The PDK used here is ASAP7 with modified .lib files: the timing, capacitance and power values were changed, while the .lef, .gds and wire RC files are unchanged. All results below are for the modified .lib, and differ from what the original PDK gives.

==> config.mk <==
export PLATFORM = asap7
export DESIGN_NAME = fetch_stage
export DESIGN_NICKNAME = d
export VERILOG_FILES = /design/src/rtl/fetch_stage.sv
export SDC_FILE = /design/constraint.sdc
export NUM_CORES = 1
export LEC_CHECK = 0
export BUFFER_PORTS_ARGS = -buffer_cell BUFx3_ASAP7_75t_R
export CAP_MARGIN = 20
export CORE_MARGIN = 2
export CORE_UTILIZATION = 45
export CORNER = TC
export DETAILED_ROUTE_END_ITERATION = 8
export GPL_TIMING_DRIVEN = 0
export HOLD_SLACK_MARGIN = 8.0
export PLACE_DENSITY_LB_ADDON = 0.05
export SETUP_SLACK_MARGIN = 15.0
export SLEW_MARGIN = 20
export SYNTH_ARGS = -nofsm -noshare
export SYNTH_HDL_FRONTEND = slang
export SYNTH_SLANG_ARGS = --single-unit
export TC_NLDM_LIB_FILES = /design/modified/asap7sc7p5t_AO_RVT_TT_nldm_211120.lib /design/modified/asap7sc7p5t_INVBUF_RVT_TT_nldm_220122.lib /design/modified/asap7sc7p5t_OA_RVT_TT_nldm_211120.lib /design/modified/asap7sc7p5t_SIMPLE_RVT_TT_nldm_211120.lib /design/modified/asap7sc7p5t_SEQ_RVT_TT_nldm_220123.lib
==> constraint.sdc <==
# times in ps, capacitances in fF
create_clock -name clk -period 180 [get_ports clk]
set_input_delay 18 -clock clk [delete_from_list [all_inputs] [get_ports clk]]
set_output_delay 18 -clock clk [all_outputs]
set_load 1 [all_outputs]
==> src/rtl/fetch_stage.sv <==
// fetch_stage: MIPS instruction-fetch stage with PC register, ready-handshaked
// instruction-memory port, IF/ID pipeline register and retired-fetch counter.
module fetch_stage #(
    parameter logic [31:0] RESET_PC  = 32'h0000_0000,
    parameter logic [31:0] NOP_INSTR = 32'h0000_0000
) (
    input  logic        clk,
    input  logic        reset,
    input  logic [31:0] next_pc,
    input  logic        stall,
    input  logic        flush,
    input  logic [31:0] imem_rdata,
    input  logic        imem_ready,
    output logic        imem_req,
    output logic [31:0] imem_addr,
    output logic [31:0] pc,
    output logic [31:0] pc_plus4,
    output logic [31:0] if_id_instr,
    output logic [31:0] if_id_pc4,
    output logic        if_id_valid,
    output logic [31:0] fetch_count,
    output logic        fetch_busy
);
    typedef enum logic [1:0] {IDLE, FETCH, WAIT} state_t;

    state_t      state_q, state_d;
    logic [31:0] pc_q, pc_d;
    logic [31:0] instr_q, instr_d;
    logic [31:0] pc4_q, pc4_d;
    logic        valid_q, valid_d;
    logic [31:0] cnt_q, cnt_d;

    always_ff @(posedge clk or posedge reset) begin
        if (reset) begin
            state_q <= IDLE;
            pc_q    <= RESET_PC;
            instr_q <= NOP_INSTR;
            pc4_q   <= 32'h0;
            valid_q <= 1'b0;
            cnt_q   <= 32'h0;
        end else begin
            state_q <= state_d;
            pc_q    <= pc_d;
            instr_q <= instr_d;
            pc4_q   <= pc4_d;
            valid_q <= valid_d;
            cnt_q   <= cnt_d;
        end
    end

    // Priority: flush over stall over hit; a stalled hit is dropped and re-read.
    always_comb begin
        state_d = state_q;
        pc_d    = pc_q;
        instr_d = instr_q;
        pc4_d   = pc4_q;
        valid_d = valid_q;
        cnt_d   = cnt_q;
        if (state_q == IDLE) begin
            state_d = FETCH;
        end else if (flush) begin
            pc_d    = next_pc;
            instr_d = NOP_INSTR;
            valid_d = 1'b0;
            state_d = FETCH;
        end else if (stall) begin
            state_d = imem_ready ? FETCH : WAIT;
        end else if (imem_ready) begin
            instr_d = imem_rdata;
            pc4_d   = pc_plus4;
            valid_d = 1'b1;
            pc_d    = next_pc;
            cnt_d   = cnt_q + 32'd1;
            state_d = FETCH;
        end else begin
            instr_d = NOP_INSTR;
            valid_d = 1'b0;
            state_d = WAIT;
        end
    end

    assign imem_req    = state_q != IDLE;
    assign imem_addr   = pc_q;
    assign pc          = pc_q;
    assign pc_plus4    = pc_q + 32'd4;
    assign if_id_instr = instr_q;
    assign if_id_pc4   = pc4_q;
    assign if_id_valid = valid_q;
    assign fetch_count = cnt_q;
    assign fetch_busy  = state_q == WAIT;
endmodule

==> asap7_excerpts/config.mk <==
# From asap7/config.mk (excerpt)
# The design's config.mk overrides what is set with ?=.
export DONT_USE_CELLS          = *x1p*_ASAP7* *xp*_ASAP7*
export DONT_USE_CELLS          += SDF* ICG*
export IO_PLACER_H             ?= M4
export IO_PLACER_V             ?= M5
export PLACE_DENSITY ?= 0.60
export MIN_ROUTING_LAYER       ?= M2
export MIN_CLK_ROUTING_LAYER   ?= M4
export MAX_ROUTING_LAYER       ?= M7
==> asap7_excerpts/tech.lef <==
# From asap7/lef/asap7_tech_1x_201209.lef (excerpt)
LAYER M2
  TYPE ROUTING ;
  DIRECTION HORIZONTAL ;
  WIDTH 0.018 ;
  PITCH 0.045 0.036 ;
END M2
LAYER M3
  TYPE ROUTING ;
  DIRECTION VERTICAL ;
  PITCH 0.036 ;
  WIDTH 0.018 ;
END M3
LAYER M4
  TYPE ROUTING ;
  DIRECTION HORIZONTAL ;
  PITCH 0.048 ;
  WIDTH 0.024 ;
END M4
LAYER M5
  TYPE ROUTING ;
  DIRECTION VERTICAL ;
  PITCH 0.048 ;
  WIDTH 0.024 ;
END M5
LAYER M6
  TYPE ROUTING ;
  DIRECTION HORIZONTAL ;
  PITCH 0.064 ;
  WIDTH 0.032 ;
END M6
LAYER M7
  TYPE ROUTING ;
  DIRECTION VERTICAL ;
  PITCH 0.064 ;
  WIDTH 0.032 ;
  TYPE ROUTING ;
  DIRECTION VERTICAL ;
END M7
# From asap7/lef/asap7sc7p5t_28_R_1x_220121a.lef (excerpt)
SITE asap7sc7p5t
  CLASS CORE ;
  SIZE 0.054 BY 0.270 ;
END asap7sc7p5t
==> asap7_excerpts/setRC.tcl <==
# From asap7/setRC.tcl (excerpt)
# kohm/um and fF/um, for estimates until the routed wires are extracted.
set_layer_rc -layer M2 -resistance 4.62311E-02 -capacitance 1.84542E-01
set_layer_rc -layer M3 -resistance 3.63251E-02 -capacitance 1.53955E-01
set_layer_rc -layer M4 -resistance 2.03083E-02 -capacitance 1.89434E-01
set_layer_rc -layer M5 -resistance 1.93005E-02 -capacitance 1.71593E-01
set_layer_rc -layer M6 -resistance 1.18619E-02 -capacitance 1.76146E-01
set_layer_rc -layer M7 -resistance 1.25311E-02 -capacitance 1.47030E-01
set_wire_rc -signal -resistance 3.23151E-02 -capacitance 1.73323E-01
set_wire_rc -clock -resistance 5.13971E-02 -capacitance 1.44549E-01
==> asap7_excerpts/modified/cells.lib <==
/* Modified .lib (not the original ASAP7 values) */
/* Excerpt of the modified library that the flow read. It holds, for a selection of cell families,
   the type with the most total area after synthesis of the first run. Some cells of the worst setup
   path after synthesis of the first run are included. Some of that path's arcs have their delay
   table, with only the index points near the path's slews and loads. Where several tables fit an
   arc's edges, the slowest sets its delay; tables that set no delay on this path are left out. The
   other tables are samples, cut to their first index points. All files have the units and
   conditions of the first. Everything else is left out. */
/* /design/modified/asap7sc7p5t_AO_RVT_TT_nldm_211120.lib (modified) */
library (asap7sc7p5t_AO_RVT_TT_nldm_211120) {
  delay_model : table_lookup;
  capacitive_load_unit (1,ff);
  leakage_power_unit : "1pW";
  time_unit : "1ps";
  voltage_unit : "1V";
  nom_voltage : 0.7;
  lu_table_template (delay_template_7x7_x1) {
    variable_1 : input_net_transition;
    variable_2 : total_output_net_capacitance;
  }
  cell (AO21x1_ASAP7_75t_R) {
    area : 0.08748;
    leakage_power () {
      value : 82.5064;
    }
    pin (Y) {
      direction : output;
      function : "(A1 * A2) + (B)";
    }
    pin (A1) {
      direction : input;
      capacitance : 0.45594;
      rise_capacitance : 0.45594;
      fall_capacitance : 0.448933;
    }
    pin (A2) {
      direction : input;
      capacitance : 0.467416;
      rise_capacitance : 0.467416;
      fall_capacitance : 0.46708;
    }
    pin (B) {
      direction : input;
      capacitance : 0.468004;
      rise_capacitance : 0.462898;
      fall_capacitance : 0.468004;
    }
  }
  cell (AO21x2_ASAP7_75t_R) {
    area : 0.10206;
    pin (Y) {
      direction : output;
      function : "(A1 * A2) + (B)";
      timing () {
        related_pin : "A2";
        timing_sense : positive_unate;
        timing_type : combinational;
        cell_rise (delay_template_7x7_x1) {
          index_1 ("10, 20");
          index_2 ("1.44, 2.88");
          values ( \
            "19.4491, 22.7061", \
            "22.1386, 25.4446" \
          );
        }
      }
    }
    pin (A1) {
      direction : input;
      capacitance : 0.456198;
      rise_capacitance : 0.456198;
      fall_capacitance : 0.449988;
    }
    pin (A2) {
      direction : input;
      capacitance : 0.468876;
      rise_capacitance : 0.468876;
      fall_capacitance : 0.468546;
    }
    pin (B) {
      direction : input;
      capacitance : 0.469406;
      rise_capacitance : 0.463469;
      fall_capacitance : 0.469406;
    }
  }
}
/* /design/modified/asap7sc7p5t_INVBUF_RVT_TT_nldm_220122.lib (modified) */
library (asap7sc7p5t_INVBUF_RVT_TT_nldm_211120) {
  lu_table_template (delay_template_7x7_x1) {
    variable_1 : input_net_transition;
    variable_2 : total_output_net_capacitance;
  }
  power_lut_template (power_template_7x7_x1) {
    variable_1 : input_transition_time;
    variable_2 : total_output_net_capacitance;
  }
  cell (BUFx2_ASAP7_75t_R) {
    area : 0.0729;
    leakage_power () {
      value : 91.4054;
    }
    pin (Y) {
      direction : output;
      function : "A";
    }
    pin (A) {
      direction : input;
      capacitance : 0.400709;
      rise_capacitance : 0.400709;
      fall_capacitance : 0.400672;
    }
  }
  cell (BUFx6f_ASAP7_75t_R) {
    area : 0.1458;
    pin (Y) {
      direction : output;
      function : "A";
      timing () {
        related_pin : "A";
        timing_sense : positive_unate;
        timing_type : combinational;
        cell_fall (delay_template_7x7_x1) {
          index_1 ("10, 20");
          index_2 ("2.88, 5.76, 11.52, 23.04");
          values ( \
            "16.0941, 18.1419, 21.5703, 27.6868", \
            "19.347, 21.3658, 24.7945, 30.8965" \
          );
        }
      }
    }
    pin (A) {
      direction : input;
      capacitance : 0.902153;
      rise_capacitance : 0.901267;
      fall_capacitance : 0.902153;
    }
  }
  cell (INVx1_ASAP7_75t_R) {
    area : 0.04374;
    leakage_power () {
      value : 40.927;
    }
    pin (Y) {
      direction : output;
      function : "!A";
      timing () {
        related_pin : "A";
        timing_sense : negative_unate;
        timing_type : combinational;
        cell_rise (delay_template_7x7_x1) {
          index_1 ("5, 10");
          index_2 ("0.72, 1.44, 2.88");
          values ( \
            "3.72986, 5.31428, 8.41077", \
            "4.69765, 6.27259, 9.34897" \
          );
        }
      }
      internal_power () {
        related_pin : "A";
        rise_power (power_template_7x7_x1) {
          index_1 ("5, 10");
          index_2 ("0.72, 1.44, 2.88");
          values ( \
            "0.0741614, 0.0761018, 0.0774127", \
            "0.0709046, 0.0727352, 0.0732958" \
          );
        }
      }
    }
    pin (A) {
      direction : input;
      capacitance : 0.483544;
      rise_capacitance : 0.483544;
      fall_capacitance : 0.483325;
    }
  }
}
/* /design/modified/asap7sc7p5t_OA_RVT_TT_nldm_211120.lib (modified) */
library (asap7sc7p5t_OA_RVT_TT_nldm_211120) {
  lu_table_template (delay_template_7x7_x1) {
    variable_1 : input_net_transition;
    variable_2 : total_output_net_capacitance;
  }
  cell (OA21x2_ASAP7_75t_R) {
    area : 0.10206;
    leakage_power () {
      value : 156.483;
    }
    pin (Y) {
      direction : output;
      function : "(A1 * B) + (A2 * B)";
      timing () {
        related_pin : "A1";
        timing_sense : positive_unate;
        timing_type : combinational;
        cell_rise (delay_template_7x7_x1) {
          index_1 ("5, 10");
          index_2 ("1.44, 2.88");
          values ( \
            "12.6209, 14.8276", \
            "13.531, 15.7361" \
          );
        }
      }
    }
    pin (A1) {
      direction : input;
      capacitance : 0.587965;
      rise_capacitance : 0.579974;
      fall_capacitance : 0.587965;
    }
    pin (A2) {
      direction : input;
      capacitance : 0.619984;
      rise_capacitance : 0.618959;
      fall_capacitance : 0.619984;
    }
    pin (B) {
      direction : input;
      capacitance : 0.607013;
      rise_capacitance : 0.607013;
      fall_capacitance : 0.599018;
    }
  }
}
/* /design/modified/asap7sc7p5t_SIMPLE_RVT_TT_nldm_211120.lib (modified) */
library (asap7sc7p5t_SIMPLE_RVT_TT_nldm_211120) {
  lu_table_template (delay_template_7x7_x1) {
    variable_1 : input_net_transition;
    variable_2 : total_output_net_capacitance;
  }
  power_lut_template (power_template_7x7_x1) {
    variable_1 : input_transition_time;
    variable_2 : total_output_net_capacitance;
  }
  cell (AND2x2_ASAP7_75t_R) {
    area : 0.08748;
    leakage_power () {
      value : 70.3994;
    }
    pin (Y) {
      direction : output;
      function : "(A * B)";
      timing () {
        related_pin : "A";
        timing_sense : positive_unate;
        timing_type : combinational;
        cell_rise (delay_template_7x7_x1) {
          index_1 ("5, 10");
          index_2 ("1.44, 2.88, 5.76");
          values ( \
            "13.3427, 15.8031, 20.0777", \
            "14.1744, 16.6274, 20.9185" \
          );
        }
      }
    }
    pin (A) {
      direction : input;
      capacitance : 0.497826;
      rise_capacitance : 0.497826;
      fall_capacitance : 0.484206;
    }
    pin (B) {
      direction : input;
      capacitance : 0.542112;
      rise_capacitance : 0.541806;
      fall_capacitance : 0.542112;
    }
  }
  cell (NAND2x1_ASAP7_75t_R) {
    area : 0.08748;
    leakage_power () {
      value : 43.793;
    }
    pin (Y) {
      direction : output;
      function : "(!A) + (!B)";
      timing () {
        related_pin : "A";
        timing_sense : negative_unate;
        timing_type : combinational;
        cell_rise (delay_template_7x7_x1) {
          index_1 ("5, 10, 20");
          index_2 ("0.72, 1.44, 2.88");
          values ( \
            "7.36774, 9.47232, 13.5772", \
            "8.58567, 10.7593, 14.8505", \
            "11.183, 13.3157, 17.4576" \
          );
        }
      }
    }
    pin (A) {
      direction : input;
      capacitance : 1.0595;
      rise_capacitance : 1.0595;
      fall_capacitance : 1.02075;
    }
    pin (B) {
      direction : input;
      capacitance : 1.05965;
      rise_capacitance : 1.05806;
      fall_capacitance : 1.05965;
    }
  }
  cell (NOR3x1_ASAP7_75t_R) {
    area : 0.16038;
    leakage_power () {
      value : 74.0119;
    }
    pin (Y) {
      direction : output;
      function : "(!A * !B * !C)";
      timing () {
        related_pin : "A";
        timing_sense : negative_unate;
        timing_type : combinational;
        cell_rise (delay_template_7x7_x1) {
          index_1 ("5, 10");
          index_2 ("0.72, 1.44");
          values ( \
            "6.68925, 8.8703", \
            "7.67237, 9.91391" \
          );
        }
      }
    }
    pin (A) {
      direction : input;
      capacitance : 1.1711;
      rise_capacitance : 1.1711;
      fall_capacitance : 1.16836;
    }
    pin (B) {
      direction : input;
      capacitance : 1.13761;
      rise_capacitance : 1.092;
      fall_capacitance : 1.13761;
    }
    pin (C) {
      direction : input;
      capacitance : 1.09933;
      rise_capacitance : 1.04891;
      fall_capacitance : 1.09933;
    }
  }
  cell (OR3x1_ASAP7_75t_R) {
    area : 0.08748;
    pin (Y) {
      direction : output;
      function : "(A) + (B) + (C)";
      timing () {
        related_pin : "C";
        timing_sense : positive_unate;
        timing_type : combinational;
        cell_fall (delay_template_7x7_x1) {
          index_1 ("10, 20, 40");
          index_2 ("1.44, 2.88");
          values ( \
            "19.6025, 23.1726", \
            "20.8526, 24.4079", \
            "23.0866, 26.6665" \
          );
        }
      }
    }
    pin (A) {
      direction : input;
      capacitance : 0.443632;
      rise_capacitance : 0.443632;
      fall_capacitance : 0.442059;
    }
    pin (B) {
      direction : input;
      capacitance : 0.414797;
      rise_capacitance : 0.406307;
      fall_capacitance : 0.414797;
    }
    pin (C) {
      direction : input;
      capacitance : 0.415011;
      rise_capacitance : 0.40573;
      fall_capacitance : 0.415011;
    }
  }
  cell (OR4x1_ASAP7_75t_R) {
    area : 0.10206;
    leakage_power () {
      value : 83.4973;
    }
    pin (Y) {
      direction : output;
      function : "(A) + (B) + (C) + (D)";
    }
    pin (A) {
      direction : input;
      capacitance : 0.447131;
      rise_capacitance : 0.447131;
      fall_capacitance : 0.444373;
    }
    pin (B) {
      direction : input;
      capacitance : 0.413891;
      rise_capacitance : 0.405806;
      fall_capacitance : 0.413891;
    }
    pin (C) {
      direction : input;
      capacitance : 0.410833;
      rise_capacitance : 0.402772;
      fall_capacitance : 0.410833;
    }
    pin (D) {
      direction : input;
      capacitance : 0.425424;
      rise_capacitance : 0.416094;
      fall_capacitance : 0.425424;
    }
  }
  cell (TIEHIx1_ASAP7_75t_R) {
    area : 0.04374;
    leakage_power () {
      value : 0.675161;
    }
    pin (H) {
      direction : output;
      function : "1";
    }
  }
  cell (XNOR2x1_ASAP7_75t_R) {
    area : 0.17496;
    pin (Y) {
      direction : output;
      function : "(A * B) + (!A * !B)";
      timing () {
        related_pin : "B";
        timing_sense : negative_unate;
        timing_type : combinational;
        when : "!A";
        cell_rise (delay_template_7x7_x1) {
          index_1 ("5, 10, 20");
          index_2 ("1.44, 2.88");
          values ( \
            "7.95269, 11.4135", \
            "8.80126, 12.2764", \
            "10.4302, 13.9038" \
          );
        }
      }
    }
    pin (A) {
      direction : input;
      capacitance : 1.7323;
      rise_capacitance : 1.69445;
      fall_capacitance : 1.7323;
    }
    pin (B) {
      direction : input;
      capacitance : 1.72864;
      rise_capacitance : 1.7162;
      fall_capacitance : 1.72864;
    }
  }
  cell (XNOR2x2_ASAP7_75t_R) {
    area : 0.16038;
    leakage_power () {
      value : 156.114;
    }
    pin (Y) {
      direction : output;
      function : "(A * B) + (!A * !B)";
      internal_power () {
        related_pin : "B";
        when : "!A";
        rise_power (power_template_7x7_x1) {
          index_1 ("5, 10, 20");
          index_2 ("1.44, 2.88, 5.76");
          values ( \
            "0.298712, 0.303493, 0.308191", \
            "0.296297, 0.300879, 0.305406", \
            "0.29274, 0.297323, 0.302107" \
          );
        }
      }
    }
    pin (A) {
      direction : input;
      capacitance : 1.10883;
      rise_capacitance : 1.10397;
      fall_capacitance : 1.10883;
    }
    pin (B) {
      direction : input;
      capacitance : 1.072;
      rise_capacitance : 1.072;
      fall_capacitance : 0.952778;
    }
  }
}
/* /design/modified/asap7sc7p5t_SEQ_RVT_TT_nldm_220123.lib (modified) */
library (asap7sc7p5t_SEQ_RVT_TT_nldm_220123) {
  lu_table_template (delay_template_7x7) {
    variable_1 : input_net_transition;
    variable_2 : total_output_net_capacitance;
  }
  power_lut_template (passive_power_template_7x1) {
    variable_1 : input_transition_time;
  }
  cell (DFFASRHQNx1_ASAP7_75t_R) {
    area : 0.37908;
    leakage_power () {
      value : 193.332;
    }
    pin (QN) {
      direction : output;
      function : "IQN";
      timing () {
        related_pin : "CLK";
        timing_sense : non_unate;
        timing_type : rising_edge;
        cell_fall (delay_template_7x7) {
          index_1 ("5, 10, 20");
          index_2 ("1.44, 2.88, 5.76");
          values ( \
            "37.7865, 43.6905, 52.4194", \
            "38.9076, 44.8145, 53.5434", \
            "41.091, 46.999, 55.7295" \
          );
        }
      }
    }
    pin (CLK) {
      direction : input;
      capacitance : 0.388835;
      rise_capacitance : 0.388835;
      fall_capacitance : 0.387321;
      internal_power () {
        when : "(!D * !RESETN * !SETN * !QN)";
        rise_power (passive_power_template_7x1) {
          index_1 ("5, 10, 20");
          values ( \
            "0.216281, 0.213927, 0.209975" \
          );
        }
      }
    }
    pin (D) {
      direction : input;
      capacitance : 0.47181;
      rise_capacitance : 0.47181;
      fall_capacitance : 0.469354;
    }
    pin (RESETN) {
      direction : input;
      capacitance : 0.621424;
      rise_capacitance : 0.621424;
      fall_capacitance : 0.619352;
    }
    pin (SETN) {
      direction : input;
      capacitance : 0.906738;
      rise_capacitance : 0.904882;
      fall_capacitance : 0.906738;
    }
    ff (IQN,IQNN) {
      clear : "!SETN";
      clocked_on : "CLK";
      next_state : "!D";
      preset : "!RESETN";
    }
  }
}
Results with the modified .lib:
# --- Yosys cells after proc, flatten, opt, wreduce, memory -nomap -nowiden ---
# Cells that the tools add are included.
totals:
  output_inout_bits: 195
  regBits: 131
op_classes:
  eq_ne: 2
  n_mux: 12
  n_addsub: 2
  bitwise: 3
  n_reduce_logical: 6
ops:
  columns: ["operator", "count"]
  rows:
  - ["32-bit 2-to-1 mux", 6]
  - ["32-bit by 1-bit adder with 32-bit output (second input constant)", 1]
  - ["32-bit by 3-bit adder with 32-bit output (second input constant)", 1]
  - ["2-bit 2-to-1 mux", 3]
  - ["4-bit AND reduction", 1]
  - ["2-bit nonzero test", 2]
  - ["1-bit 2-to-1 mux", 3]
  - ["1-bit inverter", 3]
  - ["3-bit AND reduction", 1]
  - ["2-bit == test (second input constant)", 1]
  - ["2-bit logical NOT", 1]
  - ["2-bit by 1-bit != test with 1-bit output (second input constant)", 1]
  - ["2-bit AND reduction", 1]

# --- Logic depth before layout (Yosys ltp) ---
# Gate-level depths: netlist of the first run.
logic_depth:
  word_depth: 3
  ltp_mapped: 7
  ltp_nobuf: 5

# --- Worst setup path before layout of the first run ---
# Ideal clock, no wire load.
synth_timing:
  path_type: "reg2reg"
  from: "reg pc_q[2] (netlist: imem_addr[2])"
  to: "reg pc4_q[17] (netlist: if_id_pc4[17])"
  path_stages_with_launch: 8
  arrival_ps: 179.3
  required_ps: 167.9
  setup_ps: 12.1
  n_path_buf: 2
  path_slack_ps: -11.3
  path_cell_list: "DFFASRHQNx1 > BUFx3 > OR5x1 > OR3x1 > BUFx6f > OR3x1 > XNOR2x1 > AO21x2"
synth_between:
  elab_chain_cells: 1
synth_lines:
  columns: ["item", "line_no", "rtl"]
  rows:
  - ["start, declared", "27", "logic [31:0] pc_q, pc_d;"]
  - ["start signal, assigned", "43", "pc_q <= pc_d;"]
  - ["32-bit by 3-bit adder with 32-bit output", "85", "assign pc_plus4 = pc_q + 32'd4;"]
  - ["net pc_plus4[17]", "17", "output logic [31:0] pc_plus4,"]
  - ["end signal, assigned", "45", "pc4_q <= pc4_d;"]
  - ["end, declared", "29", "logic [31:0] pc4_q, pc4_d;"]
# The timed path passes the listed nets, and every way through them passes these cells.
# A chain may end at the register's enable or synchronous reset.

# --- Worst setup path after layout of the first run ---
layout_timing:
  from: "reg pc_q[2] (netlist: imem_addr[2])"
  to: "out pc_plus4[27]"
layout_between:
  elab_chain_cells: 1
layout_lines:
  columns: ["item", "line_no"]
  rows:
  - ["32-bit by 3-bit adder with 32-bit output", "85"]
  - ["end, declared", "17"]
# No other way between the ends.

# --- Use of the excerpt's cells after synthesis of the first run ---
synth_cell_usage:
  columns: ["lib_cell", "count", "area_um2"]
  rows:
  - ["DFFASRHQNx1", 131, 49.659]
  - ["XNOR2x2", 41, 6.576]
  - ["INVx1", 135, 5.905]
  - ["AO21x1", 62, 5.424]
  - ["BUFx2", 64, 4.666]
  - ["OA21x2", 38, 3.878]
  - ["AND2x2", 39, 3.412]
  - ["NAND2x1", 34, 2.974]
  - ["OR4x1", 29, 2.960]
  - ["OR3x1", 33, 2.887]
  - ["XNOR2x1", 9, 1.575]
  - ["AO21x2", 3, 0.306]
  - ["BUFx6f", 2, 0.292]
  - ["NOR3x1", 1, 0.160]
  - ["TIEHIx1", 1, 0.044]
  - ["other types (8)", 67, 6.386]
  - ["total", 689, 97.103]

# --- Worst setup path after synthesis of the first run, arc by arc ---
# Ideal clock, no wire load.
synth_path_start:
  path_type: "reg2reg"
  launch_clock_arrival_ps: 0.0
synth_path_arcs:
  columns: ["lib_cell", "arc", "edge_in_out", "in_slew_ps", "output_load_fF", "arc_delay_ps", "out_arrival_ps"]
  rows:
  - ["DFFASRHQNx1", "CLK->QN", "rise->fall", 0.0, 1.47, 36.8, 36.8]
  - ["BUFx3", "A->Y", "fall->fall", 18.2, 3.97, 22.7, 59.5]
  - ["OR5x1", "A->Y", "fall->fall", 12.5, 2.20, 27.9, 87.4]
  - ["OR3x1", "A->Y", "fall->fall", 16.1, 2.49, 21.9, 109.3]
  - ["BUFx6f", "A->Y", "fall->fall", 14.2, 7.63, 20.6, 129.9]
  - ["OR3x1", "C->Y", "fall->fall", 12.2, 2.27, 21.9, 151.8]
  - ["XNOR2x1", "B->Y", "fall->rise", 13.3, 1.47, 9.4, 161.2]
  - ["AO21x2", "A2->Y", "rise->rise", 13.0, 0.47, 18.0, 179.3]
synth_capture:
  arrival_ps: 179.3
  required_ps: 167.9
  path_slack_ps: -11.3

Results with the modified .lib:
==> metrics.md, run 1 <==
| Metric | Value |
|---|---|
| Run status | `finished, violations left` |
| Violated checks | `setup timing` |
| Category of the worst setup path capture point | `primary output` |
| Commonest cells in the synthesized netlist | `135 x INVx1, 131 x DFFASRHQNx1, 64 x BUFx2, 62 x AO21x1, 41 x XNOR2x2` |
| Most frequent cell after synthesis | `INVx1` |
| Most numerous cell on the critical path | `BUFx6f` |
| Min cycle time layout | `273 ps` |
| Final setup vio count | `128` |
| Proportion of layout cells with a drive suffix above 1 | `62.0%` |
| CTS clk-pin slew, worst paths | `13 ps` |
| Path class of the lowest-slack min-delay path | `primary input to flip-flop` |
| Wire length of the first global-routing pass | `4.68 mm` |
| Clock latency at the later pin of the worst-skew pair | `68 ps` |
| Detail-routed via count per cell | `6.28` |
| Max-cap viol count | `0` |
| Number of buffers created by CTS | `17` |
| Achievable clock frequency | `3.66 GHz` |
| Top Ports | `264` |
| Post-route setup TNS | `-3279 ps` |
| Worst path setup slack after routing | `-93.2 ps` |
| Die X-Extent | `18.7 microns` |
| Crit Reg-Reg Endpoint | `if_id_pc4[12]$_DFFE_PP0P_` |
| Wire length per cell after detailed routing | `2.30 microns` |
| Crit path DAT | `255 ps` |
| Initial DRC count | `161` |
| Final WL | `3.56 mm` |
| Layout-stage area growth over the synthesis result | `81.0%` |
| Number of H-tree branching levels | `4` |
| Final Hold Violating Endpoints | `0` |
| Final critical-path share of the clock period | `152%` |
| Remaining max-slew budget at the tightest pin | `80.6%` |
| Maximum clock path buffer count | `2` |
| Proportion of netlist area held by the largest area contributor | `51.1%` |
| Post-layout power | `2640 uW` |
| IO buf count | `263` |
| Clock tree from TritonCTS | `done` |
| Worst setup path start | `imem_addr[2]$_DFFE_PP0P_` |
| Maximum number of pins on one net before global-route repair | `47` |
| Slew Limit Fails | `0` |
| Rows | `53` |
| Number of cells on the worst hold path | `5` |
| Library cell occupying the most area in the post-synthesis netlist | `DFFASRHQNx1` |
| Remaining DRCs | `0` |
| Placer congestion estimate | `0.556` |
| Number of clock sinks seen by CTS | `131` |
| Data required time at the worst endpoint | `162 ps` |
| Detailed Place HPWL | `2.08 mm` |
| Std-Cell Core Area | `209 sq um` |
| Critical path start-end classification | `flip-flop to primary output` |
| YS warnings | `1` |
| Worst Setup Start Kind | `flip-flop` |
| Worst voltage drop across the vdd grid | `6.37 mV` |
| Multi-input gate area | `38.2 sq um` |
| Overall track demand over capacity in global routing | `10.6%` |
| Number of nets in the layout | `1,495` |
| Post-Synthesis Cells | `689` |
| RSZ-0062 raised after global routing | `true` |
| Worst-case register-to-register setup slack | `-41 ps` |
| FF/Latch Area | `49.7 sq um` |
| Die Y | `18.7 microns` |
| Cell count after placement | `1,191` |
| Sequential share of the synthesized area | `51.1%` |
| Static leakage power | `0.112 uW` |
| Initial core utilization | `46.4%` |
| CP Cell Sequence | `BUFx6f, OR5x1, OR3x2, BUFx6f, OR3x1, XNOR2x1, BUFx6f` |
| Final cell utilization of the core | `83.9%` |
| Worst-case clock skew | `4.75 ps` |
| Vias in the first global route | `8,586` |
| Power per Cell Area | `15,000 mW/mm^2` |
| Ys async rst share | `100%` |
| Final ANT Viol Nets | `0` |
| Antenna Cells | `0` |
| Origin of the critical flop-to-flop path | `imem_addr[2]$_DFFE_PP0P_` |
| Cell at the slowest stage of the critical path | `DFFASRHQNx1` |
| Area of the die | `349 sq um` |
| Number of distinct standard cells referenced by the synthesized netlist | `23` |
| Post-synth top flop | `DFFASRHQNx1` |
| Pre-Repair DR Iteration Count | `4` |
| Maximum fanout along the worst path | `6` |
| Total congestion overflow after global routing | `0` |
| Slowest stage delay, CP | `39 ps` |
| Per-instance average area after synthesis | `0.141 sq um` |
| Startpoint of the tightest hold check path | `next_pc[12]` |
| Library cell used as clock root buffer | `BUFx4` |
| Hold Crit Endpoint | `imem_addr[12]$_DFFE_PP0P_` |
| Final std cells w/o fill | `1,545` |
| Register bit total from synthesis | `131` |
| Area contributors post-synth | `DFFASRHQNx1 51%, XNOR2x2 6.8%, INVx1 6.1%` |
| Number of cells on the worst reg-to-reg path | `10` |
| Slew at the pin closest to its max-slew limit | `62.2 ps` |
| Via count of the routed design | `9,696` |
| Filler cells | `827` |
| Post-synth design cell area | `97.1 sq um` |
[worst max-delay path: cells and delay by family, from the launching register on]
family | cells | cell delay [ps]
flip-flops | 1 | 39
buffers and inverters | 3 | 54
AND/OR/NAND/NOR | 3 | 75
XOR/XNOR | 1 | 15
[layer usage]
| metal | up-vias | wire [microns] | global-route usage [%] |
|---|---|---|---|
| M7 | - | 0 | 0 |
| M6 | 0 | 0 | 0 |
| M5 | 4 | 181 | 3.60 |
| M4 | 192 | 465 | 5.33 |
| M3 | 867 | 1870 | 22.9 |
| M2 | 5181 | 1040 | 20.0 |
| M1 | 3452 | - | - |
[placed cells by master, fill, tap and decap left out, drive strengths merged]
cell type / count
DFFASRHQN: 131
OA21: 38
TIEHI: 131
OR3: 33
NAND3: 1
OR2: 13
XOR2: 1
OR5: 5
AND2: 39
INV: 146
XNOR2: 50
NOR3: 1
NAND2: 34
NOR2: 1
BUF: 680
OR4: 29
OAI21: 8
AO21: 65
AND3: 33
[flip-flops by register name (all words and copies together), names as in the netlist]
signal,cells
fetch_count,32
if_id_instr,32
if_id_pc4,32
imem_addr,32
state_q,2
if_id_valid,1
[metrics by stage]
step                      hold WS, ps  instance area [sq um]  setup slack [ps]
after floorplan                  22.4                    105             -9.80
after global placement           36.8                    131             -30.3
after detailed placement         30.2                    132             -30.0
after CTS                        8.09                    166             -94.2
after global routing             8.64                    176              -102
final                            11.9                    176             -93.2
[power by group]
part	total, uW	internal (uW)	switching [uW]
registers	729	667	62.5
logic	1200	697	508
clock network	709	388	322
total	2640	1750	892
[kinds of logic after synthesis]
group / share of synthesized area (%)
buffers and inverters: 11.6
AOI/OAI and AO/OA: 10.9
and+or+nand+nor: 17.8
DFF: 51.1
xor gates and xnor gates: 8.56
other: 0.0450
[worst max-delay path by stage]
stage                                     end  cells past startpoint
floorplan           if_id_pc4[17]$_DFFE_PP0P_                      7
CTS                              pc_plus4[23]                      7
global placement                 pc_plus4[16]                      7
finish                           pc_plus4[27]                      7
global route                     pc_plus4[27]                      7
detailed placement               pc_plus4[16]                      7
[layout make-up]
type	instances	area share (%)
Multi-Input combinational cell	351	21.7
Buffer	71	5.93
Clock buffer	21	2.18
Sequential cell	131	28.3
Timing Repair Buffer	588	32.4
Inverter	135	3.87
Tap cell	106	1.76
Tie cell	131	3.26
Clock inverter	11	0.539
[timing repair]
action,4_1_cts,5_1_grt
setup endpoints to repair,166,225
cloned,6,5
setup buffers,63,45
resized for setup,231,133
endpoints found under the hold margin,122,8
hold buffers,200,8
pin swaps,59,47
Power figures use the tool's default switching activity.
==> run 2, diff against run 1 <==
--- a/config.mk
+++ b/config.mk
@@ -5,6 +5,7 @@
 export SDC_FILE = /design/constraint.sdc
 export NUM_CORES = 1
 export LEC_CHECK = 0
+export ABC_AREA = 1
 export BUFFER_PORTS_ARGS = -buffer_cell BUFx3_ASAP7_75t_R
 export CAP_MARGIN = 20
 export CORE_MARGIN = 2
Results with the modified .lib:
==> run 2 against run 1 <==
Compared with the run above:
- the flow still finishes with violations (setup timing)
- die area grew 11%
- via count grew 1.5%
- final area rose by 6.4%
- critical path depth grew 1
- flip-flop and latch count is the same
- sequential share of layout area down 1.7 points
==> metrics.md, run 2 <==
| Metric | Value |
|---|---|
| Run status | `finished, violations left` |
| Violated checks | `setup timing` |
| Final critical-path share of the clock period | `138% (-13 points)` |
| Crit path DAT | `231 ps (-24 ps)` |
| Vias in the first global route | `9,112 (+6.1%)` |
| Power per Cell Area | `14,600 mW/mm^2 (-3.0%)` |
| Die Y | `19.7 microns (+5.5%)` |
| Die X-Extent | `19.7 microns (+5.5%)` |
| Filler cells | `1,159 (+40%)` |
| Worst setup path start | `imem_addr[2]$_DFFE_PP0P_` |
| Std-Cell Core Area | `240 sq um (+15%)` |
| Per-instance average area after synthesis | `0.131 sq um (-7.1%)` |
| Area contributors post-synth | `DFFASRHQNx1 45%, NAND2x1 8.9%, XOR2x2 7.1%` |
| Area of the die | `388 sq um (+11%)` |
| Number of buffers created by CTS | `17 (unchanged)` |
| Startpoint of the tightest hold check path | `next_pc[23]` |
| Multi-input gate area | `47.8 sq um (+25%)` |
| Static leakage power | `0.118 uW (+4.7%)` |
| Proportion of layout cells with a drive suffix above 1 | `55.6% (-6.4 points)` |
| Post-synth design cell area | `111 sq um (+14%)` |
| Overall track demand over capacity in global routing | `9.87% (-0.76 points)` |
| Top Ports | `264 (unchanged)` |
| Number of distinct standard cells referenced by the synthesized netlist | `27 (+17%)` |
| Detail-routed via count per cell | `5.77 (-8.0%)` |
| Slew Limit Fails | `0 (unchanged)` |
| Remaining max-slew budget at the tightest pin | `77.8% (-2.8 points)` |
| Max-cap viol count | `0 (unchanged)` |
| FF/Latch Area | `49.7 sq um (unchanged)` |
| Sequential share of the synthesized area | `44.7% (-6.4 points)` |
| Origin of the critical flop-to-flop path | `imem_addr[2]$_DFFE_PP0P_` |
| Clock latency at the later pin of the worst-skew pair | `68 ps (about the same)` |
| Final cell utilization of the core | `77.9% (-6.0 points)` |
| Final ANT Viol Nets | `0 (unchanged)` |
| IO buf count | `263 (unchanged)` |
| Total congestion overflow after global routing | `0 (unchanged)` |
| CTS clk-pin slew, worst paths | `13 ps (about the same)` |
| Worst voltage drop across the vdd grid | `6.70 mV (+5.3%)` |
| Library cell occupying the most area in the post-synthesis netlist | `DFFASRHQNx1` |
| Register bit total from synthesis | `131 (unchanged)` |
| Proportion of netlist area held by the largest area contributor | `44.7% (-6.4 points)` |
| Maximum number of pins on one net before global-route repair | `45 (-4.3%)` |
| Number of cells on the worst reg-to-reg path | `10 (unchanged)` |
| Ys async rst share | `100% (unchanged)` |
| Min cycle time layout | `249 ps (-24.1 ps)` |
| Number of cells on the worst hold path | `5 (unchanged)` |
| Final WL | `3.36 mm (-5.5%)` |
| Number of clock sinks seen by CTS | `131 (unchanged)` |
| Wire length of the first global-routing pass | `4.94 mm (+5.5%)` |
| Worst path setup slack after routing | `-69.2 ps (+24.1 ps)` |
| Clock tree from TritonCTS | `done` |
| Wire length per cell after detailed routing | `1.97 microns (-14%)` |
| YS warnings | `1 (unchanged)` |
| Remaining DRCs | `0 (unchanged)` |
| Via count of the routed design | `9,844 (+1.5%)` |
| Final Hold Violating Endpoints | `0 (unchanged)` |
| Slew at the pin closest to its max-slew limit | `71.1 ps (+8.89 ps)` |
| Data required time at the worst endpoint | `162 ps (about the same)` |
| Number of nets in the layout | `1,647 (+10%)` |
| Maximum clock path buffer count | `2 (unchanged)` |
| Post-layout power | `2730 uW (+3.2%)` |
| Antenna Cells | `0 (unchanged)` |
| Placer congestion estimate | `0.558 (+0.36%)` |
| Number of H-tree branching levels | `4 (unchanged)` |
| RSZ-0062 raised after global routing | `true` |
| Category of the worst setup path capture point | `primary output` |
| Layout-stage area growth over the synthesis result | `68.4%` |
| Detailed Place HPWL | `2.35 mm (+13%)` |
| Rows | `57 (+7.5%)` |
| Worst Setup Start Kind | `flip-flop` |
| Library cell used as clock root buffer | `BUFx4` |
| Commonest non-fill, non-tap cell in the layout | `BUFx3` |
| Initial core utilization | `46.2% (-0.13 points)` |
| Post-Synthesis Cells | `848 (+23%)` |
| Most frequent cell after synthesis | `INVx1` |
| Initial DRC count | `169 (+5.0%)` |
| Maximum fanout along the worst path | `5 (-1)` |
| Post-synth top flop | `DFFASRHQNx1` |
| Commonest cells after routing, fill and taps aside | `284 x BUFx3, 215 x BUFx2, 155 x BUFx6f, 134 x INVx1` |
| Achievable clock frequency | `4.01 GHz (+9.7%)` |
| Worst-case clock skew | `4.68 ps (-0.0680 ps)` |
| Critical path start-end classification | `flip-flop to primary output` |
| Path class of the lowest-slack min-delay path | `primary input to flip-flop` |
| Hold Worst Slack | `12.4 ps (+0.481 ps)` |
| Final setup vio count | `47 (-63%)` |
| Pre-Repair DR Iteration Count | `4 (unchanged)` |
| Commonest cells in the synthesized netlist | `169 x INVx1, 131 x DFFASRHQNx1, 113 x NAND2x1, 86 x NOR2x1, 60 x BUFx2` |
==> run 2: cell count changes in the layout (fill, tap and decap cells not counted), sizes merged, moves of 28 or more <==
cell / previous run / this run
XNOR2: 50 / 0
XOR2: 1 / 53
AND2: 39 / 11
NAND2: 34 / 118
NOR2: 1 / 92
INV: 146 / 188
==> run 2: path summary, 6_finish.rpt <==
check / to / slack, ps
max reg2reg: if_id_pc4[31]$_DFFE_PP0P_ / -8
min: imem_addr[23]$_DFFE_PP0P_ / 12
max: pc_plus4[29] / -69
max in group asynchronous: imem_addr[23]$_DFFE_PP0P_ / 110
min reg2reg: if_id_pc4[24]$_DFFE_PP0P_ / 42
min in group asynchronous: fetch_count[8]$_DFFE_PP0P_ / 17
==> run 2: cell families (layout without fill, tap and decap cells) <==
| family | count (synthesis) | after routing | synth area share (%) |
|---|---|---|---|
| simple gates | 291 | 291 | 24.0 |
| buf+inv | 262 | 875 | 13.7 |
| flops | 131 | 131 | 44.7 |
| compound gates | 110 | 110 | 9.87 |
| xor+xnor | 53 | 53 | 7.71 |
| other cells | 1 | 131 | 0.0394 |
==> run 2: final cells by class <==
type	count	area share (%)
plain buffers	86	6.31
well taps	114	1.78
tie cells	131	3.06
flip-flops and latches	131	26.6
inverters	176	4.78
repair buffers	581	29.2
clock buffers	18	1.84
clock inverters	14	0.928
multi-input cells	454	25.5
==> run 2: report_power, final <==
| group | internal (uW) | leakage, uW | total (uW) | switching (uW) |
|---|---|---|---|---|
| Combinational | 713 | 0.0977 | 1280 | 570 |
| Sequential | 679 | 0.0152 | 740 | 61.6 |
| Clock | 366 | 0.00467 | 706 | 340 |
==> run 2: layer usage <==
layer	global-route usage, %	vias to the layer above	routed length, microns	share of wire, %
M1	-	3795	-	-
M2	21.7	5172	1180	35
M3	18.9	728	1570	47
M4	4.94	149	455	14
M5	2.95	0	159	4.7
M6	0	0	0	0
M7	0	-	0	0
==> run 2: stage by stage <==
stage / worst slack, ps / cells / cell area [sq um] / TNS [ps]
global placement: -3.87 / 1355 / 143 / -12.6
global route: -78.0 / 1705 / 187 / -2218
CTS: -69.6 / 1653 / 177 / -1719
floorplan: 15.1 / 978 / 117 / 0
detailed placement: -4.19 / 1358 / 144 / -16.7
finish: -69.2 / 1705 / 187 / -1774
==> run 2: repair_timing <==
action,in CTS,in global routing
setup buffers,59,51
cloned,1,1
hold endpoints to repair,166,1
gates resized for setup,217,139
setup endpoints to repair,151,180
pin swaps,37,46
hold buffers,204,1
==> run 2: worst max-delay path, stage by stage (launching register included) <==
cell,delay [ps]
DFFASRHQNx1,40
BUFx6f,18
OR3x1,16
BUFx6f,17
OR3x1,24
NOR2x1,13
XOR2x1,15
INVx1,5
BUFx6f,14
==> run 3, diff against run 2 <==
--- a/config.mk
+++ b/config.mk
@@ -8,8 +8,10 @@
 export ABC_AREA = 1
 export BUFFER_PORTS_ARGS = -buffer_cell BUFx3_ASAP7_75t_R
 export CAP_MARGIN = 20
+export CELL_PAD_IN_SITES_DETAIL_PLACEMENT = 1
+export CELL_PAD_IN_SITES_GLOBAL_PLACEMENT = 1
 export CORE_MARGIN = 2
-export CORE_UTILIZATION = 45
+export CORE_UTILIZATION = 37
 export CORNER = TC
 export DETAILED_ROUTE_END_ITERATION = 8
 export GPL_TIMING_DRIVEN = 0
Results with the modified .lib:
==> run 3 against run 2 <==
Compared with the run above:
- critical endpoint is now pc_plus4[26]
- sequential share of layout area shrank 0.10 points
- count of clock-buffer cells in the layout is 1 higher
- the run still ends with setup timing unresolved
- largest power group unchanged
- highest routed layer unchanged
- largest cell class unchanged
- maximum frequency down 1.8%
==> metrics.md, run 3 (synthesis results as in run 2) <==
| Metric | Value |
|---|---|
| Remaining DRCs | `0 (unchanged)` |
| Critical path start-end classification | `flip-flop to primary output` |
| Cell at the slowest stage of the critical path | `DFFASRHQNx1` |
| RSZ-0062 raised after global routing | `true` |
| Number of clock sinks seen by CTS | `131 (unchanged)` |
| Slew Limit Fails | `0 (unchanged)` |
| Hold Worst Slack | `11.9 ps (-0.511 ps)` |
| Clock tree from TritonCTS | `done` |
| Die Y | `21.3 microns (+8.2%)` |
| Commonest non-fill, non-tap cell in the layout | `BUFx3` |
| Number of H-tree branching levels | `4 (unchanged)` |
| Final setup vio count | `55 (+17%)` |
| Rows | `63 (+11%)` |
| Worst-case clock skew | `4.59 ps (-0.0898 ps)` |
| Slowest stage delay, CP | `41 ps (about the same)` |
| Initial DRC count | `206 (+22%)` |
| Initial core utilization | `37.9% (-8.3 points)` |
| Number of buffers created by CTS | `17 (unchanged)` |
| Crit path buffers/inverters | `3 (-1)` |
| Maximum number of pins on one net before global-route repair | `68 (+51%)` |
| Library cell used as clock root buffer | `BUFx4` |
| Commonest cells after routing, fill and taps aside | `289 x BUFx3, 228 x BUFx2, 157 x BUFx6f, 131 x DFFASRHQNx1, 131 x TIEHIx1` |
| Startpoint of the tightest hold check path | `next_pc[24]` |
| Maximum clock path buffer count | `2 (unchanged)` |
| Worst Setup Start Kind | `flip-flop` |
| Max-cap viol count | `0 (unchanged)` |
| Final critical-path share of the clock period | `141% (+2.5 points)` |
| Run status | `finished, violations left` |
| Layout-stage area growth over the synthesis result | `69.1%` |
| Overall track demand over capacity in global routing | `9.84% (-0.023 points)` |
| Std-Cell Core Area | `293 sq um (+22%)` |
| Number of cells on the worst hold path | `5 (unchanged)` |
| Crit-path leading delay family | `simple AND/OR/NAND/NOR gates` |
| Area of the die | `455 sq um (+17%)` |
| Path class of the lowest-slack min-delay path | `primary input to flip-flop` |
| Post-layout power | `2770 uW (+1.3%)` |
| Via count of the routed design | `10,300 (+4.6%)` |
| Hold Crit Endpoint | `imem_addr[24]$_DFFE_PP0P_` |
| Proportion of layout cells with a drive suffix above 1 | `56.3% (+0.68 points)` |
| M4 WL | `476 microns (+4.6%)` |
| Clock latency at the later pin of the worst-skew pair | `70 ps (+2 ps)` |
| Cell count after placement | `1,368 (+0.74%)` |
| Detail-routed via count per cell | `5.93 (+2.8%)` |
| Wire length on M2 | `1.47 mm (+24%)` |
| Crit Reg-Reg Endpoint | `if_id_pc4[27]$_DFFE_PP0P_` |
| Min cycle time layout | `254 ps (+4.55 ps)` |
| Achievable clock frequency | `3.94 GHz (-1.8%)` |
| Slew at the pin closest to its max-slew limit | `135 ps (+64.2 ps)` |
| Detailed Place HPWL | `2.58 mm (+9.8%)` |
| Worst voltage drop across the vdd grid | `7.08 mV (+5.6%)` |
| Violated checks | `setup timing` |
| Wire length of the first global-routing pass | `5.62 mm (+14%)` |
| IO buf count | `263 (unchanged)` |
| Category of the worst setup path capture point | `primary output` |
| Static leakage power | `0.119 uW (+1.1%)` |
| Final WL | `4.13 mm (+23%)` |
| Number of nets in the layout | `1,666 (+1.2%)` |
| Most numerous cell on the critical path | `NOR2x1` |
| Vias in the first global route | `9,698 (+6.4%)` |
| Final std cells w/o fill | `1,735 (+1.8%)` |
| Number of cells on the worst reg-to-reg path | `10 (unchanged)` |
| Remaining max-slew budget at the tightest pin | `57.7% (-20 points)` |
| Worst path setup slack after routing | `-73.7 ps (-4.55 ps)` |
| Total congestion overflow after global routing | `0 (unchanged)` |
| Data required time at the worst endpoint | `162 ps (about the same)` |
| Worst-case register-to-register setup slack | `-14 ps (-6 ps)` |
| CTS clk-pin slew, worst paths | `14 ps (about the same)` |
| CP Cell Sequence | `BUFx6f, NOR2x2, NAND2x1, NOR2x1, NAND2x2, NOR2x1, XOR2x2, INVx1, BUFx3` |
| Pre-Repair DR Iteration Count | `4 (unchanged)` |
| Power per Cell Area | `14,700 mW/mm^2 (+0.95%)` |
| Antenna Cells | `0 (unchanged)` |
| Top Ports | `264 (unchanged)` |
| Die X-Extent | `21.3 microns (+8.2%)` |
| Final ANT Viol Nets | `0 (unchanged)` |
| Wire length per cell after detailed routing | `2.38 microns (+21%)` |
| Origin of the critical flop-to-flop path | `imem_addr[3]$_DFFE_PP0P_` |
| M3 wire length | `2.03 mm (+30%)` |
| Maximum fanout along the worst path | `4 (-1)` |
| Placer congestion estimate | `0.544 (-2.5%)` |
| Final Hold Violating Endpoints | `0 (unchanged)` |
| Worst setup path start | `imem_addr[12]$_DFFE_PP0P_` |
| Crit path DAT | `236 ps (+5 ps)` |
## run 3: cell count changes in the layout (fill, tap and decap cells not counted), sizes merged
cell	before	now
BUF	685	705
CKINVDC	2	0
## run 3: worst max-delay path by stage
stage | endpoint | slack (ps) | depth (start not counted)
2_1_floorplan | pc_plus4[29] | 15 | 7
3_3_place_gp | pc_plus4[20] | -4 | 9
3_5_place_dp | pc_plus4[20] | -5 | 9
4_1_cts | pc_plus4[29] | -76 | 8
5_1_grt | pc_plus4[26] | -86 | 9
6_report | pc_plus4[26] | -74 | 9
## run 3: report_power, final
part | total [uW] | switching (uW) | internal, uW | leakage, uW
logic | 1310 | 598 | 715 | 0.0991
registers | 746 | 66.8 | 679 | 0.0152
clock network | 707 | 335 | 372 | 0.00452
total | 2770 | 1000 | 1770 | 0.119
## run 3: what timing repair did
action | CTS | global route
hold buffers | 212 | 7
gates resized for setup | 234 | 116
hold endpoints to repair | 133 | 7
setup endpoints to repair | 159 | 196
pin swaps | 33 | 42
setup buffers | 54 | 65
cloned | 0 | 2
## run 3: layout make-up
type                       instances  area [sq um]
fill                            2336           105
clock buffer                      19          3.60
buffer                            86          11.9
inverter                         176          9.03
clock inverter                    12          1.04
multi-input combinational        454          47.6
timing repair buffer             600          55.5
tap                              126          3.67
sequential                       131          49.7
tie                              131          5.73
## run 3: layer usage
metal / vias up / share of wire (%) / global-route usage [%]
M7: - / 0 / 0
M6: 0 / 0 / 0
M5: 0 / 3.6 / 2.38
M4: 164 / 12 / 5.11
M3: 676 / 49 / 20.0
M2: 5624 / 36 / 20.7
M1: 3832 / - / -
## run 3: tightest hold or removal path, cell delays in order
cell and delay (ps):
BUFx2 14, BUFx2 16, BUFx3 14, BUFx2 16, OA21x2 13
## run 3: stage by stage
step | cell area, sq um | util, % | setup slack [ps] | setup TNS (ps)
3_5_place_dp | 144 | 49.1 | -4.60 | -24.9
6_report | 188 | 64.1 | -73.7 | -2078
4_1_cts | 177 | 60.5 | -75.6 | -1957
2_1_floorplan | 117 | - | 15.1 | 0
3_3_place_gp | 143 | 49.0 | -4.16 | -18.6
5_1_grt | 188 | 64.1 | -86.2 | -2656
